[src/rtl/serial_magnitude_comparator_pkg.sv]
// Shared types for the serial magnitude comparator: FSM states and the {lt,gt,eq} result encoding.
package serial_magnitude_comparator_pkg;

    typedef enum logic [1:0] {
        ST_IDLE    = 2'd0,
        ST_COMPARE = 2'd1,
        ST_DONE    = 2'd2
    } state_e;

    localparam int unsigned RES_W = 3;

    // One-hot {lt, gt, eq}; RES_NONE only exists between reset and the first Done.
    typedef logic [RES_W-1:0] res_t;

    localparam res_t RES_NONE = 3'b000;
    localparam res_t RES_LT   = 3'b100;
    localparam res_t RES_GT   = 3'b010;
    localparam res_t RES_EQ   = 3'b001;

    function automatic res_t digit_res(input logic lt, input logic gt);
        if (lt) return RES_LT;
        if (gt) return RES_GT;
        return RES_EQ;
    endfunction

endpackage

[src/rtl/serial_magnitude_comparator_if.sv]
// Start/Done request bus of the serial magnitude comparator: operands, mode, cascade in, result out.
interface serial_magnitude_comparator_if #(
    parameter int unsigned WIDTH = 16
);
    logic             start;
    logic             ready;
    logic             signed_mode;
    logic [WIDTH-1:0] a;
    logic [WIDTH-1:0] b;
    logic             lt_in;
    logic             gt_in;
    logic             eq_in;
    logic             done;
    logic             lt;
    logic             gt;
    logic             eq;

    modport master (
        output start, signed_mode, a, b, lt_in, gt_in, eq_in,
        input  ready, done, lt, gt, eq
    );

    modport slave (
        input  start, signed_mode, a, b, lt_in, gt_in, eq_in,
        output ready, done, lt, gt, eq
    );

endinterface

[src/rtl/serial_magnitude_comparator_digit_comparator.sv]
// Combinational unsigned compare of one DIGIT-bit slice.
module digit_comparator #(
    parameter int unsigned DIGIT = 4
) (
    input  logic [DIGIT-1:0] a_i,
    input  logic [DIGIT-1:0] b_i,
    output logic             lt_c_o,
    output logic             gt_c_o,
    output logic             eq_c_o
);

    assign lt_c_o = (a_i <  b_i);
    assign gt_c_o = (a_i >  b_i);
    assign eq_c_o = (a_i == b_i);

endmodule

[src/rtl/serial_magnitude_comparator.sv]
// Digit-serial magnitude comparator, MSD first, with signed mode and Lt/Gt/Eq cascade.
// Define EARLY_EXIT_EN to finish on the first deciding digit instead of always taking N steps.
module serial_magnitude_comparator
    import serial_magnitude_comparator_pkg::*;
#(
    parameter int unsigned WIDTH = 16,
    parameter int unsigned DIGIT = 4
) (
    input  logic                          clk_i,
    input  logic                          rst_ni,
    serial_magnitude_comparator_if.slave  bus
);

    localparam int unsigned N     = WIDTH / DIGIT;
    localparam int unsigned IDX_W = (N > 1) ? $clog2(N) : 1;
    localparam logic [IDX_W-1:0] IDX_LAST = IDX_W'(N - 1);

    state_e           state_q,   state_d;
    logic [WIDTH-1:0] a_q,       a_d;
    logic [WIDTH-1:0] b_q,       b_d;
    logic [IDX_W-1:0] idx_q,     idx_d;
    logic             decided_q, decided_d;
    res_t             dec_res_q, dec_res_d;
    res_t             res_q,     res_d;
    logic             done_q,    done_d;
    logic             ready_q,   ready_d;

    logic [DIGIT-1:0] dig_a_c;
    logic [DIGIT-1:0] dig_b_c;
    logic             dig_lt_c;
    logic             dig_gt_c;
    logic             dig_eq_c;
    res_t             step_res_c;
    logic             finish_c;
    logic [WIDTH-1:0] sign_mask_c;

    // Select the digit addressed by the step index, most significant first.
    always_comb begin
        dig_a_c = '0;
        dig_b_c = '0;
        for (int unsigned i = 0; i < N; i++) begin
            if (idx_q == IDX_W'(i)) begin
                dig_a_c = a_q[WIDTH-1-i*DIGIT -: DIGIT];
                dig_b_c = b_q[WIDTH-1-i*DIGIT -: DIGIT];
            end
        end
    end

    digit_comparator #(
        .DIGIT (DIGIT)
    ) u_digit (
        .a_i    (dig_a_c),
        .b_i    (dig_b_c),
        .lt_c_o (dig_lt_c),
        .gt_c_o (dig_gt_c),
        .eq_c_o (dig_eq_c)
    );

    // A decision already taken (cascade or earlier digit) overrides the current digit.
    assign step_res_c  = decided_q ? dec_res_q : digit_res(dig_lt_c, dig_gt_c);
    assign sign_mask_c = {bus.signed_mode, {(WIDTH-1){1'b0}}};

`ifdef EARLY_EXIT_EN
    assign finish_c = (idx_q == IDX_LAST) || (step_res_c != RES_EQ);
`else
    assign finish_c = (idx_q == IDX_LAST);
`endif

    always_comb begin
        state_d   = state_q;
        a_d       = a_q;
        b_d       = b_q;
        idx_d     = idx_q;
        decided_d = decided_q;
        dec_res_d = dec_res_q;
        res_d     = res_q;
        done_d    = 1'b0;
        ready_d   = ready_q;

        case (state_q)
            ST_IDLE, ST_DONE: begin
                if (bus.start) begin
                    // Flipping the sign bit maps two's complement order onto unsigned order.
                    a_d       = bus.a ^ sign_mask_c;
                    b_d       = bus.b ^ sign_mask_c;
                    idx_d     = '0;
                    decided_d = !bus.eq_in;
                    dec_res_d = bus.gt_in ? RES_GT : RES_LT;
                    state_d   = ST_COMPARE;
                    ready_d   = 1'b0;
                end else begin
                    state_d = ST_IDLE;
                    ready_d = 1'b1;
                end
            end
            ST_COMPARE: begin
                if (finish_c) begin
                    res_d   = step_res_c;
                    done_d  = 1'b1;
                    ready_d = 1'b1;
                    state_d = ST_DONE;
                end else begin
                    idx_d = idx_q + 1'b1;
                    if (!decided_q && !dig_eq_c) begin
                        decided_d = 1'b1;
                        dec_res_d = step_res_c;
                    end
                end
            end
            default: begin
                state_d = ST_IDLE;
                ready_d = 1'b1;
            end
        endcase
    end

    always_ff @(posedge clk_i) begin
        if (!rst_ni) begin
            state_q   <= ST_IDLE;
            a_q       <= '0;
            b_q       <= '0;
            idx_q     <= '0;
            decided_q <= 1'b0;
            dec_res_q <= RES_NONE;
            res_q     <= RES_NONE;
            done_q    <= 1'b0;
            ready_q   <= 1'b1;
        end else begin
            state_q   <= state_d;
            a_q       <= a_d;
            b_q       <= b_d;
            idx_q     <= idx_d;
            decided_q <= decided_d;
            dec_res_q <= dec_res_d;
            res_q     <= res_d;
            done_q    <= done_d;
            ready_q   <= ready_d;
        end
    end

    assign bus.ready = ready_q;
    assign bus.done  = done_q;
    assign bus.lt    = res_q[2];
    assign bus.gt    = res_q[1];
    assign bus.eq    = res_q[0];

endmodule

[src/flat_wrapper.sv]
// flat-port wrapper written by rule: the top's interface ports become plain ports
module serial_magnitude_comparator_flat import serial_magnitude_comparator_pkg::*;
#(
    parameter int unsigned WIDTH = 16,
    parameter int unsigned DIGIT = 4
)
  (clk_i, rst_ni, bus_start, bus_signed_mode, bus_a, bus_b, bus_lt_in, bus_gt_in, bus_eq_in, bus_ready, bus_done, bus_lt, bus_gt, bus_eq);
  serial_magnitude_comparator_if #(.WIDTH(WIDTH)) bus_i ();
  input  logic clk_i;
  input  logic rst_ni;
  input wire logic [$bits(bus_i.start)-1:0] bus_start;
  input wire logic [$bits(bus_i.signed_mode)-1:0] bus_signed_mode;
  input wire logic [$bits(bus_i.a)-1:0] bus_a;
  input wire logic [$bits(bus_i.b)-1:0] bus_b;
  input wire logic [$bits(bus_i.lt_in)-1:0] bus_lt_in;
  input wire logic [$bits(bus_i.gt_in)-1:0] bus_gt_in;
  input wire logic [$bits(bus_i.eq_in)-1:0] bus_eq_in;
  output wire logic [$bits(bus_i.ready)-1:0] bus_ready;
  output wire logic [$bits(bus_i.done)-1:0] bus_done;
  output wire logic [$bits(bus_i.lt)-1:0] bus_lt;
  output wire logic [$bits(bus_i.gt)-1:0] bus_gt;
  output wire logic [$bits(bus_i.eq)-1:0] bus_eq;
  assign bus_i.start = bus_start;
  assign bus_i.signed_mode = bus_signed_mode;
  assign bus_i.a = bus_a;
  assign bus_i.b = bus_b;
  assign bus_i.lt_in = bus_lt_in;
  assign bus_i.gt_in = bus_gt_in;
  assign bus_i.eq_in = bus_eq_in;
  assign bus_ready = bus_i.ready;
  assign bus_done = bus_i.done;
  assign bus_lt = bus_i.lt;
  assign bus_gt = bus_i.gt;
  assign bus_eq = bus_i.eq;
  serial_magnitude_comparator #(.WIDTH(WIDTH), .DIGIT(DIGIT)) u_core (.clk_i(clk_i), .rst_ni(rst_ni), .bus(bus_i));
endmodule
[config.mk]
export PLATFORM = asap7
export DESIGN_NAME = serial_magnitude_comparator_flat
export DESIGN_NICKNAME = d
export VERILOG_FILES = /design/src/rtl/serial_magnitude_comparator_pkg.sv /design/src/rtl/serial_magnitude_comparator_if.sv /design/src/rtl/serial_magnitude_comparator_digit_comparator.sv /design/src/rtl/serial_magnitude_comparator.sv /design/src/flat_wrapper.sv
export SDC_FILE = /design/constraint.sdc
export NUM_CORES = 1
export LEC_CHECK = 0
export ABC_AREA = 1
export BUFFER_PORTS_ARGS = -buffer_cell BUFx4_ASAP7_75t_R
export CORE_ASPECT_RATIO = 0.6
export CORE_UTILIZATION = 30
export CORNER = TC
export DETAILED_ROUTE_END_ITERATION = 8
export GPL_TIMING_DRIVEN = 1
export PLACE_DENSITY_LB_ADDON = 0.1
export RECOVER_POWER = 100
export SYNTH_ARGS = -nofsm -noshare
export SYNTH_HDL_FRONTEND = slang
export SYNTH_SLANG_ARGS = --single-unit
[constraint.sdc]
# times in ps, capacitances in fF
create_clock -name clk_i -period 425 [get_ports clk_i]
set_input_delay 0 -clock clk_i [delete_from_list [all_inputs] [get_ports clk_i]]
set_output_delay 0 -clock clk_i [all_outputs]
set_load 0.5 [all_outputs]
==> results of run 1 <==
==> where the power goes <==
part	switching, mW	internal, mW
clock	0.0394	0.0283
combinational	0.0526	0.0492
sequential	0.00898	0.137
total	0.101	0.214
==> synthesized netlist by cell type (4+ instances only) <==
library cell  number
DFFHQNx1          45
NAND2x2            5
BUFx2              9
OAI21x1           10
NOR2x1            28
BUFx12f            4
AO21x1             8
OA211x2           14
AND3x1             5
AOI21x1           13
NAND2x1           33
AND2x2             7
NOR3x1            13
OAI22x1            7
OA21x2            28
AOI22x1            6
INVx1             29
NOR2x2             5
==> layer usage <==
layer	up-vias	wire, um	share of wire [%]
M1	1157	-	-
M2	1406	371	50
M3	77	295	40
M4	28	42	5.7
M5	0	26	3.5
M6	0	0	0
M7	-	0	0
==> logic make-up after synthesis <==
kind of cell           share of synthesized area, %
flip-flops                                     34.9
AO/OA/AOI/OAI                                  26.8
buffers and inverters                          9.39
XOR/XNOR                                       1.79
AND/OR/NAND/NOR                                27.1
==> area by class of cell <==
type | instances | area [um^2]
inverter | 33 | 1.65
multi-input combinational | 190 | 20.8
timing repair buffer | 119 | 10.0
clock buffer | 8 | 0.729
tap | 62 | 1.81
fill | 637 | 72.5
sequential | 45 | 13.1
==> flip-flops by register name, summed over array words and instances (netlist names) <==
register and flops:
u_core.bus.ready 1, u_core.dec_res_q 3, u_core.decided_q 1, u_core.a_q 16, u_core.b_q 16, u_core.state_q 2
u_core.res_q 3, u_core.bus.done 1, u_core.idx_q 2
==> worst reg2reg max path: stages (launching register included) <==
cell      delay (ps)
DFFHQNx1          70
BUFx2             50
NOR2x1            56
AND2x2            37
NOR2x1            12
NAND2x1           18
NOR2x1            22
OAI21x1           19
AOI21x1           18
AOI21x1           22
OAI21x1           18
NAND2x2           18
INVx3             10
NOR2x2             9
==> worst paths after layout <==
| check | from | end | slack (ps) | cells after the start |
|---|---|---|---|---|
| max | u_core.idx_q[0] | u_core.dec_res_q[1] | 35 | 13 |
| min reg2reg | u_core.a_q[3] | u_core.a_q[3] | 57 | 1 |
| max reg2reg | u_core.idx_q[0] | u_core.dec_res_q[1] | 35 | 13 |
| min | bus_b[13] | u_core.b_q[13] | 4 | 4 |
==> flow_summary.json, run 1 <==
{
  "status": "finished, final reports clean",
  "setup_slack_ps": 35.4,
  "cp_slowest_cell": "DFFHQNx1",
  "synth.area.top_cells": "DFFHQNx1 (35%), NAND2x1 (7.7%), OA21x2 (7.6%)",
  "instances_no_fill": 457,
  "critPathKind": "reg2reg",
  "drtPass1Iterations": 2,
  "finalSetupViolCount": 0,
  "required_ps": 471,
  "final_antenna_net_count": 0,
  "die_h_um": 10.7,
  "synthFlopType": "DFFHQNx1",
  "grt.m3_usage_pct": 9.39,
  "hold_viol": 0,
  "crit_chain": "BUFx2, NOR2x1, AND2x2, NOR2x1, NAND2x1, NOR2x1, OAI21x1, AOI21x1, AOI21x1, OAI21x1, NAND2x2, INVx3, NOR2x2",
  "design_area_um2": 48.2,
  "syn_to_final_growth_pct": 28.3,
  "core_um2": 121,
  "hp-class": "in2reg",
  "overflow": 0,
  "clock_latency_ps": 57,
  "via_count": 2668,
  "vdd_ir_drop_max_mv": 1.65,
  "drt-initial-drc-count": 27,
  "worstPathMaxFanout": 9,
  "timing.final.crit_share_pct": 91.7,
  "fin_hold_ws_ps": 4.10,
  "drv_cap": 0,
  "die_w_um": 16.4,
  "grt_pass1_vias": 2731,
  "synth_cell_types": 28,
  "power.leakage_nw": 40.5,
  "cts-root-buf": "BUFx4",
  "grt_use_m4_pct": 2.15,
  "row_count": 31,
  "period_minus_slack_ps": 390,
  "htreeDepth": 2,
  "grt_util_all_layers_pct": 5.55,
  "dpl.cell_count": 377,
  "busiest_layer": "M2",
  "mappedNetlistArea_um2": 37.6,
  "end_kind": "flop",
  "numCtsBuffers": 5,
  "yosysSeqAreaShare_pct": 34.9,
  "tritoncts": "built",
  "cellPowerDensity_mw_per_mm2": 6550,
  "grt_pass1_wl_um": 1230,
  "fin_worst_skew_ps": 2.94,
  "async_flop_share_pct": 0,
  "max_stage_delay_ps": 70,
  "crit_family": "simple AND/OR/NAND/NOR gates",
  "synth_seq_cells": 45,
  "arrival_ps": 435,
  "cts_setup_buffers": 0,
  "place_area_um2": 42.3,
  "routed_via_density": 5.84,
  "clk_pin_slew_ps": 25,
  "fmax_mhz": 2570,
  "synth_area_leader_cell": "DFFHQNx1",
  "final_util_pct": 39.9,
  "relSlewSlack_pct": 35.2,
  "hold_buffers": 72,
  "worst-path-buf-inv": 2,
  "hpwlAfterDp_um": 539,
  "layout_commonest_cell": "BUFx2",
  "wirelength_um": 735,
  "ios": 44,
  "synth_warnings": 1,
  "drc": 0,
  "start_util_pct": 31.1,
  "wl_per_cell_um": 1.61,
  "die_area_um2": 175,
  "p_total_uw": 315,
  "n_antenna_cell": 0,
  "cp-start-kind": "flop",
  "avgSynthCellArea_um2": 0.133,
  "preCtsSetupSlack_ps": 51.8,
  "clkSinkCount": 45,
  "fin_nets": 433,
  "use_m2_pct": 14.1,
  "synth_top_area_share_pct": 34.9,
  "clockBufferDepth": 2,
  "synth_cells": 283,
  "final_cell_mix": "BUFx2 (76), BUFx4 (47), DFFHQNx1 (45), NAND2x1 (33)",
  "drive_gt1_share_pct": 48.4,
  "grt_max_degree": 40,
  "cts_resized": 0,
  "tightest_slew_ps": 207,
  "drv_slew": 0,
  "syn_nets": 322,
  "finalWeightedCongestion": 0.529,
  "setup_tns_ps": 0,
  "path_common_cell": "NOR2x1",
  "rsz0062_at_grt": "no",
  "portBuffers": 42
}
No activity file was read; power rests on OpenSTA's default activity.
==> run 2: changes to the inputs <==
Settings changed: ABC_AREA 1 to default, CORE_UTILIZATION 30 to 45.
==> flow_summary.json, run 2 <==
{
  "status": "finished, final reports clean",
  "cts_setup_buffers": 0,
  "wl_m2_um": 299,
  "htreeDepth": 2,
  "drv_slew": 0,
  "die_w_um": 13.2,
  "instances_no_fill": 380,
  "die_area_um2": 115,
  "vdd_ir_drop_max_mv": 3.00,
  "wl_per_cell_um": 1.63,
  "hold_buffers": 55,
  "cts-root-buf": "BUFx4",
  "tritoncts": "built",
  "synth_warnings": 1,
  "cts_resized": 0,
  "clkSinkCount": 45,
  "n_antenna_cell": 0,
  "synth_commonest_cells": "DFFHQNx1 (45), OA211x2 (41), NAND2x1 (39)",
  "synth_area_leader_cell": "DFFHQNx1",
  "routed_via_density": 6.47,
  "drc": 0,
  "hold_viol": 0,
  "synth_cell_types": 30,
  "rr_worst_depth": 8,
  "mappedNetlistArea_um2": 33.7,
  "fin_worst_skew_ps": 3.20,
  "wl_m3_um": 247,
  "drive_gt1_share_pct": 59.0,
  "cellPowerDensity_mw_per_mm2": 6860,
  "clock_latency_ps": 57,
  "final_antenna_net_count": 0,
  "via_count": 2458,
  "synthFlopType": "DFFHQNx1",
  "die_h_um": 8.70,
  "worstPathMaxFanout": 13,
  "synth_seq_cells": 45,
  "hp-class": "in2reg",
  "power.leakage_nw": 36.1,
  "finalWeightedCongestion": 0.513,
  "ios": 44,
  "portBuffers": 42,
  "tightest_slew_ps": 150,
  "grt_pass1_wl_um": 1000,
  "end_kind": "flop",
  "synth_cells": 239,
  "rsz0062_at_grt": "no",
  "drtPass1Iterations": 4,
  "row_count": 24,
  "async_flop_share_pct": 0,
  "yosysSeqAreaShare_pct": 39.0,
  "relSlewSlack_pct": 53.2,
  "largest_registers": "u_core.a_q: 16 flops, u_core.b_q: 16 flops",
  "syn_to_final_growth_pct": 28.2,
  "grt_max_degree": 42,
  "final_util_pct": 59.9,
  "drv_cap": 0,
  "avgSynthCellArea_um2": 0.141,
  "clockBufferDepth": 2,
  "required_ps": 478,
  "numCtsBuffers": 5,
  "start_util_pct": 46.7,
  "core_um2": 72.1,
  "setup_tns_ps": 0,
  "p_total_uw": 296,
  "fin_nets": 371,
  "wirelength_um": 618,
  "syn_nets": 278,
  "hpwlAfterDp_um": 421,
  "final_cell_mix": "BUFx2 (59), BUFx4 (47), DFFHQNx1 (45), OA211x2 (41), NAND2x1 (39)",
  "synth_top_area_share_pct": 39.0,
  "cp-start-kind": "flop",
  "grt_pass1_vias": 2299,
  "critPathKind": "reg2reg",
  "grt_util_all_layers_pct": 6.75,
  "synth.area.top_cells": "DFFHQNx1 (39%), OA211x2 (14%), NAND2x1 (10%)",
  "synth.most_common_cell": "DFFHQNx1",
  "dpl.cell_count": 318,
  "drt-initial-drc-count": 23,
  "finalSetupViolCount": 0,
  "timing.final.crit_share_pct": 80.3,
  "clk_pin_slew_ps": 24,
  "period_minus_slack_ps": 341,
  "layout_commonest_cell": "BUFx2",
  "min_path_cells": 3,
  "arrival_ps": 394,
  "dr_wl_m4_um": 46,
  "overflow": 0,
  "fmax_mhz": 2930
}
[run 2: final timing paths]
| check | startpoint | slack (ps) | end |
|---|---|---|---|
| worst max register to register | u_core.idx_q[0] | 84 | u_core.dec_res_q[2] |
| worst min register to register | u_core.bus.ready | 51 | u_core.bus.ready |
| worst min-delay path | bus_a[15] | 3 | u_core.a_q[15] |
| worst max-delay path | u_core.idx_q[0] | 84 | u_core.dec_res_q[2] |
[run 2: power breakdown]
| part | internal, mW | switching [mW] |
|---|---|---|
| logic | 0.0489 | 0.0363 |
| clock network | 0.0280 | 0.0383 |
| registers | 0.137 | 0.00784 |
[run 2: cell families (layout without fill, tap and decap cells)]
group | after synthesis | in the layout | share of synthesized area [%]
DFF | 45 | 45 | 39.0
adders and majority gates | 2 | 2 | 0.780
and+or+nand+nor | 74 | 74 | 19.3
AOI/OAI and AO/OA | 80 | 80 | 33.5
xor gates and xnor gates | 2 | 2 | 0.953
buffers and inverters | 36 | 129 | 6.50
[run 2: routing by layer]
| layer | global-route usage (%) | share of wire, % | up-vias |
|---|---|---|---|
| M7 | 0 | 0 | - |
| M6 | 0 | 0 | 0 |
| M5 | 2.22 | 4.0 | 0 |
| M4 | 2.81 | 7.4 | 26 |
| M3 | 11.3 | 40 | 94 |
| M2 | 16.8 | 48 | 1312 |
| M1 | - | - | 1026 |
[run 2: worst max-delay path, stage by stage, from the launching register on]
cell	delay (ps)
DFFHQNx1	73
BUFx2	46
AND2x2	30
AO211x2	27
OA211x2	40
AOI211x1	27
AO31x2	39
AOI211x1	15
AO32x1	37
[run 2: metrics by stage]
step / instance area (um^2) / setup slack, ps / hold WS (ps)
CTS: 43.3 / 95.7 / 1.66
global placement: 38.5 / 102 / 37.6
detailed placement: 38.5 / 100 / 38.0
floorplan: 33.7 / 119 / 13.9
global route: 43.2 / 74.2 / 0.141
finish: 43.2 / 83.7 / 2.57
[run 2: cell type report]
| cell class | count | area, um^2 |
|---|---|---|
| Clock buffer | 7 | 0.700 |
| Fill cell | 399 | 28.9 |
| Inverter | 20 | 0.889 |
| Multi-Input combinational cell | 158 | 18.4 |
| Sequential cell | 45 | 13.1 |
| Tap cell | 48 | 1.40 |
| Timing Repair Buffer | 102 | 8.69 |
==> run 3: changes to the inputs <==
Clock period 425 ps to 330 ps, I/O delays scaled along.
==> flow_summary.json, run 3 (synthesized netlist as in run 2, its figures left out) <==
{
  "relSlewSlack_pct": 14.5,
  "syn_to_final_growth_pct": 28.9,
  "worstPathMaxFanout": 61,
  "drv_slew": 0,
  "fill_cells": 388,
  "fin_nets": 374,
  "clk_pin_slew_ps": 25,
  "tritoncts": "built",
  "rr_worst_depth": 4,
  "grt_util_all_layers_pct": 6.83,
  "wl_per_cell_um": 1.61,
  "portBuffers": 42,
  "wl_m2_um": 305,
  "grt_pass1_wl_um": 1020,
  "via_count": 2474,
  "end_kind": "flop",
  "status": "finished, final reports clean",
  "critPathKind": "reg2reg",
  "overflow": 0,
  "setup_tns_ps": 0,
  "cts_setup_buffers": 0,
  "tightest_slew_ps": 274,
  "hp-class": "in2reg",
  "routed_via_density": 6.46,
  "finalSetupViolCount": 0,
  "clockBufferDepth": 2,
  "power.leakage_nw": 36.5,
  "drtPass1Iterations": 2,
  "die_h_um": 8.70,
  "min_path_cells": 3,
  "grt_pass1_vias": 2320,
  "hold_viol": 0,
  "core_um2": 72.1,
  "fmax_mhz": 3210,
  "n_antenna_cell": 0,
  "multi_input_area_um2": 18.4,
  "required_ps": 376,
  "dr_wl_m4_um": 46,
  "hpwlAfterDp_um": 402,
  "ios": 44,
  "wirelength_um": 615,
  "finalWeightedCongestion": 0.516,
  "wl_m3_um": 237,
  "htreeDepth": 2,
  "cp-start-kind": "flop",
  "final_cell_mix": "BUFx2 (60), BUFx4 (47), DFFHQNx1 (45), OA211x2 (41), NAND2x1 (39)",
  "largest_registers": "u_core.a_q: 16 flops, u_core.b_q: 16 flops",
  "fin_hold_ws_ps": 3.06,
  "drc": 0,
  "p_total_uw": 384,
  "fin_worst_skew_ps": 3.46,
  "row_count": 24,
  "numCtsBuffers": 5,
  "vdd_ir_drop_max_mv": 3.85,
  "arrival_ps": 358,
  "die_w_um": 13.2,
  "rrSetupSlack_ps": 18,
  "start_util_pct": 46.7,
  "period_minus_slack_ps": 312,
  "clock_latency_ps": 57,
  "timing.final.crit_share_pct": 94.5,
  "layout_commonest_cell": "BUFx2",
  "drv_cap": 0,
  "place_area_um2": 38.6,
  "rsz0062_at_grt": "no",
  "die_area_um2": 115,
  "design_area_um2": 43.4,
  "seqCellArea_um2": 13.1,
  "final_antenna_net_count": 0,
  "drt-initial-drc-count": 67,
  "cellPowerDensity_mw_per_mm2": 8840,
  "drive_gt1_share_pct": 59.4,
  "grt_max_degree": 62,
  "clkSinkCount": 45,
  "final_util_pct": 60.2,
  "cts-root-buf": "BUFx4"
}
-- run 3: routing by layer --
layer	global-route usage (%)	vias to the layer above	part of all wire (%)
M1	-	1032	-
M2	17.2	1316	50
M3	10.9	101	39
M4	3.12	25	7.5
M5	2.51	0	4.2
M6	0	0	0
M7	0	-	0
-- run 3: through the flow --
step / worst slack (ps) / instances
final: 18.1 / 383
after global routing: 6.12 / 383
after CTS: 19.3 / 380
after detailed placement: 18.2 / 318
after global placement: 19.3 / 318
after floorplan: 23.9 / 239
-- run 3: power by group --
part | internal [mW] | total [mW] | switching (mW) | leakage, nW
Sequential | 0.176 | 0.185 | 0.00878 | 10.1
Combinational | 0.0649 | 0.113 | 0.0481 | 25.5
Clock | 0.0361 | 0.0859 | 0.0498 | 0.801
Total | 0.277 | 0.384 | 0.107 | 36.5
-- run 3: cell type report --
class / count / share of cell area [%]
Clock buffer: 7 / 1.61
Inverter: 20 / 2.05
Multi-Input combinational cell: 158 / 42.3
Sequential cell: 45 / 30.2
Tap cell: 48 / 3.22
Timing Repair Buffer: 105 / 20.6
-- run 3: worst paths after layout --
path | from | end
setup / recovery | u_core.state_q[0] | u_core.b_q[1]
setup reg to reg | u_core.state_q[0] | u_core.b_q[1]
hold reg to reg | u_core.bus.ready | u_core.bus.ready
hold / removal | bus_b[0] | u_core.b_q[0]
-- run 3: repair_timing --
action                                  in CTS  in global routing
endpoints found under the setup margin       0                  0
hold buffers                                55                  3
gates resized for setup                      0                  0
hold endpoints to repair                    29                  3
-- run 3: critical path, stage by stage (launching register included) --
cell	delay, ps
DFFHQNx1	61
NAND2x1	18
BUFx2	104
OR2x2	54
OA211x2	27
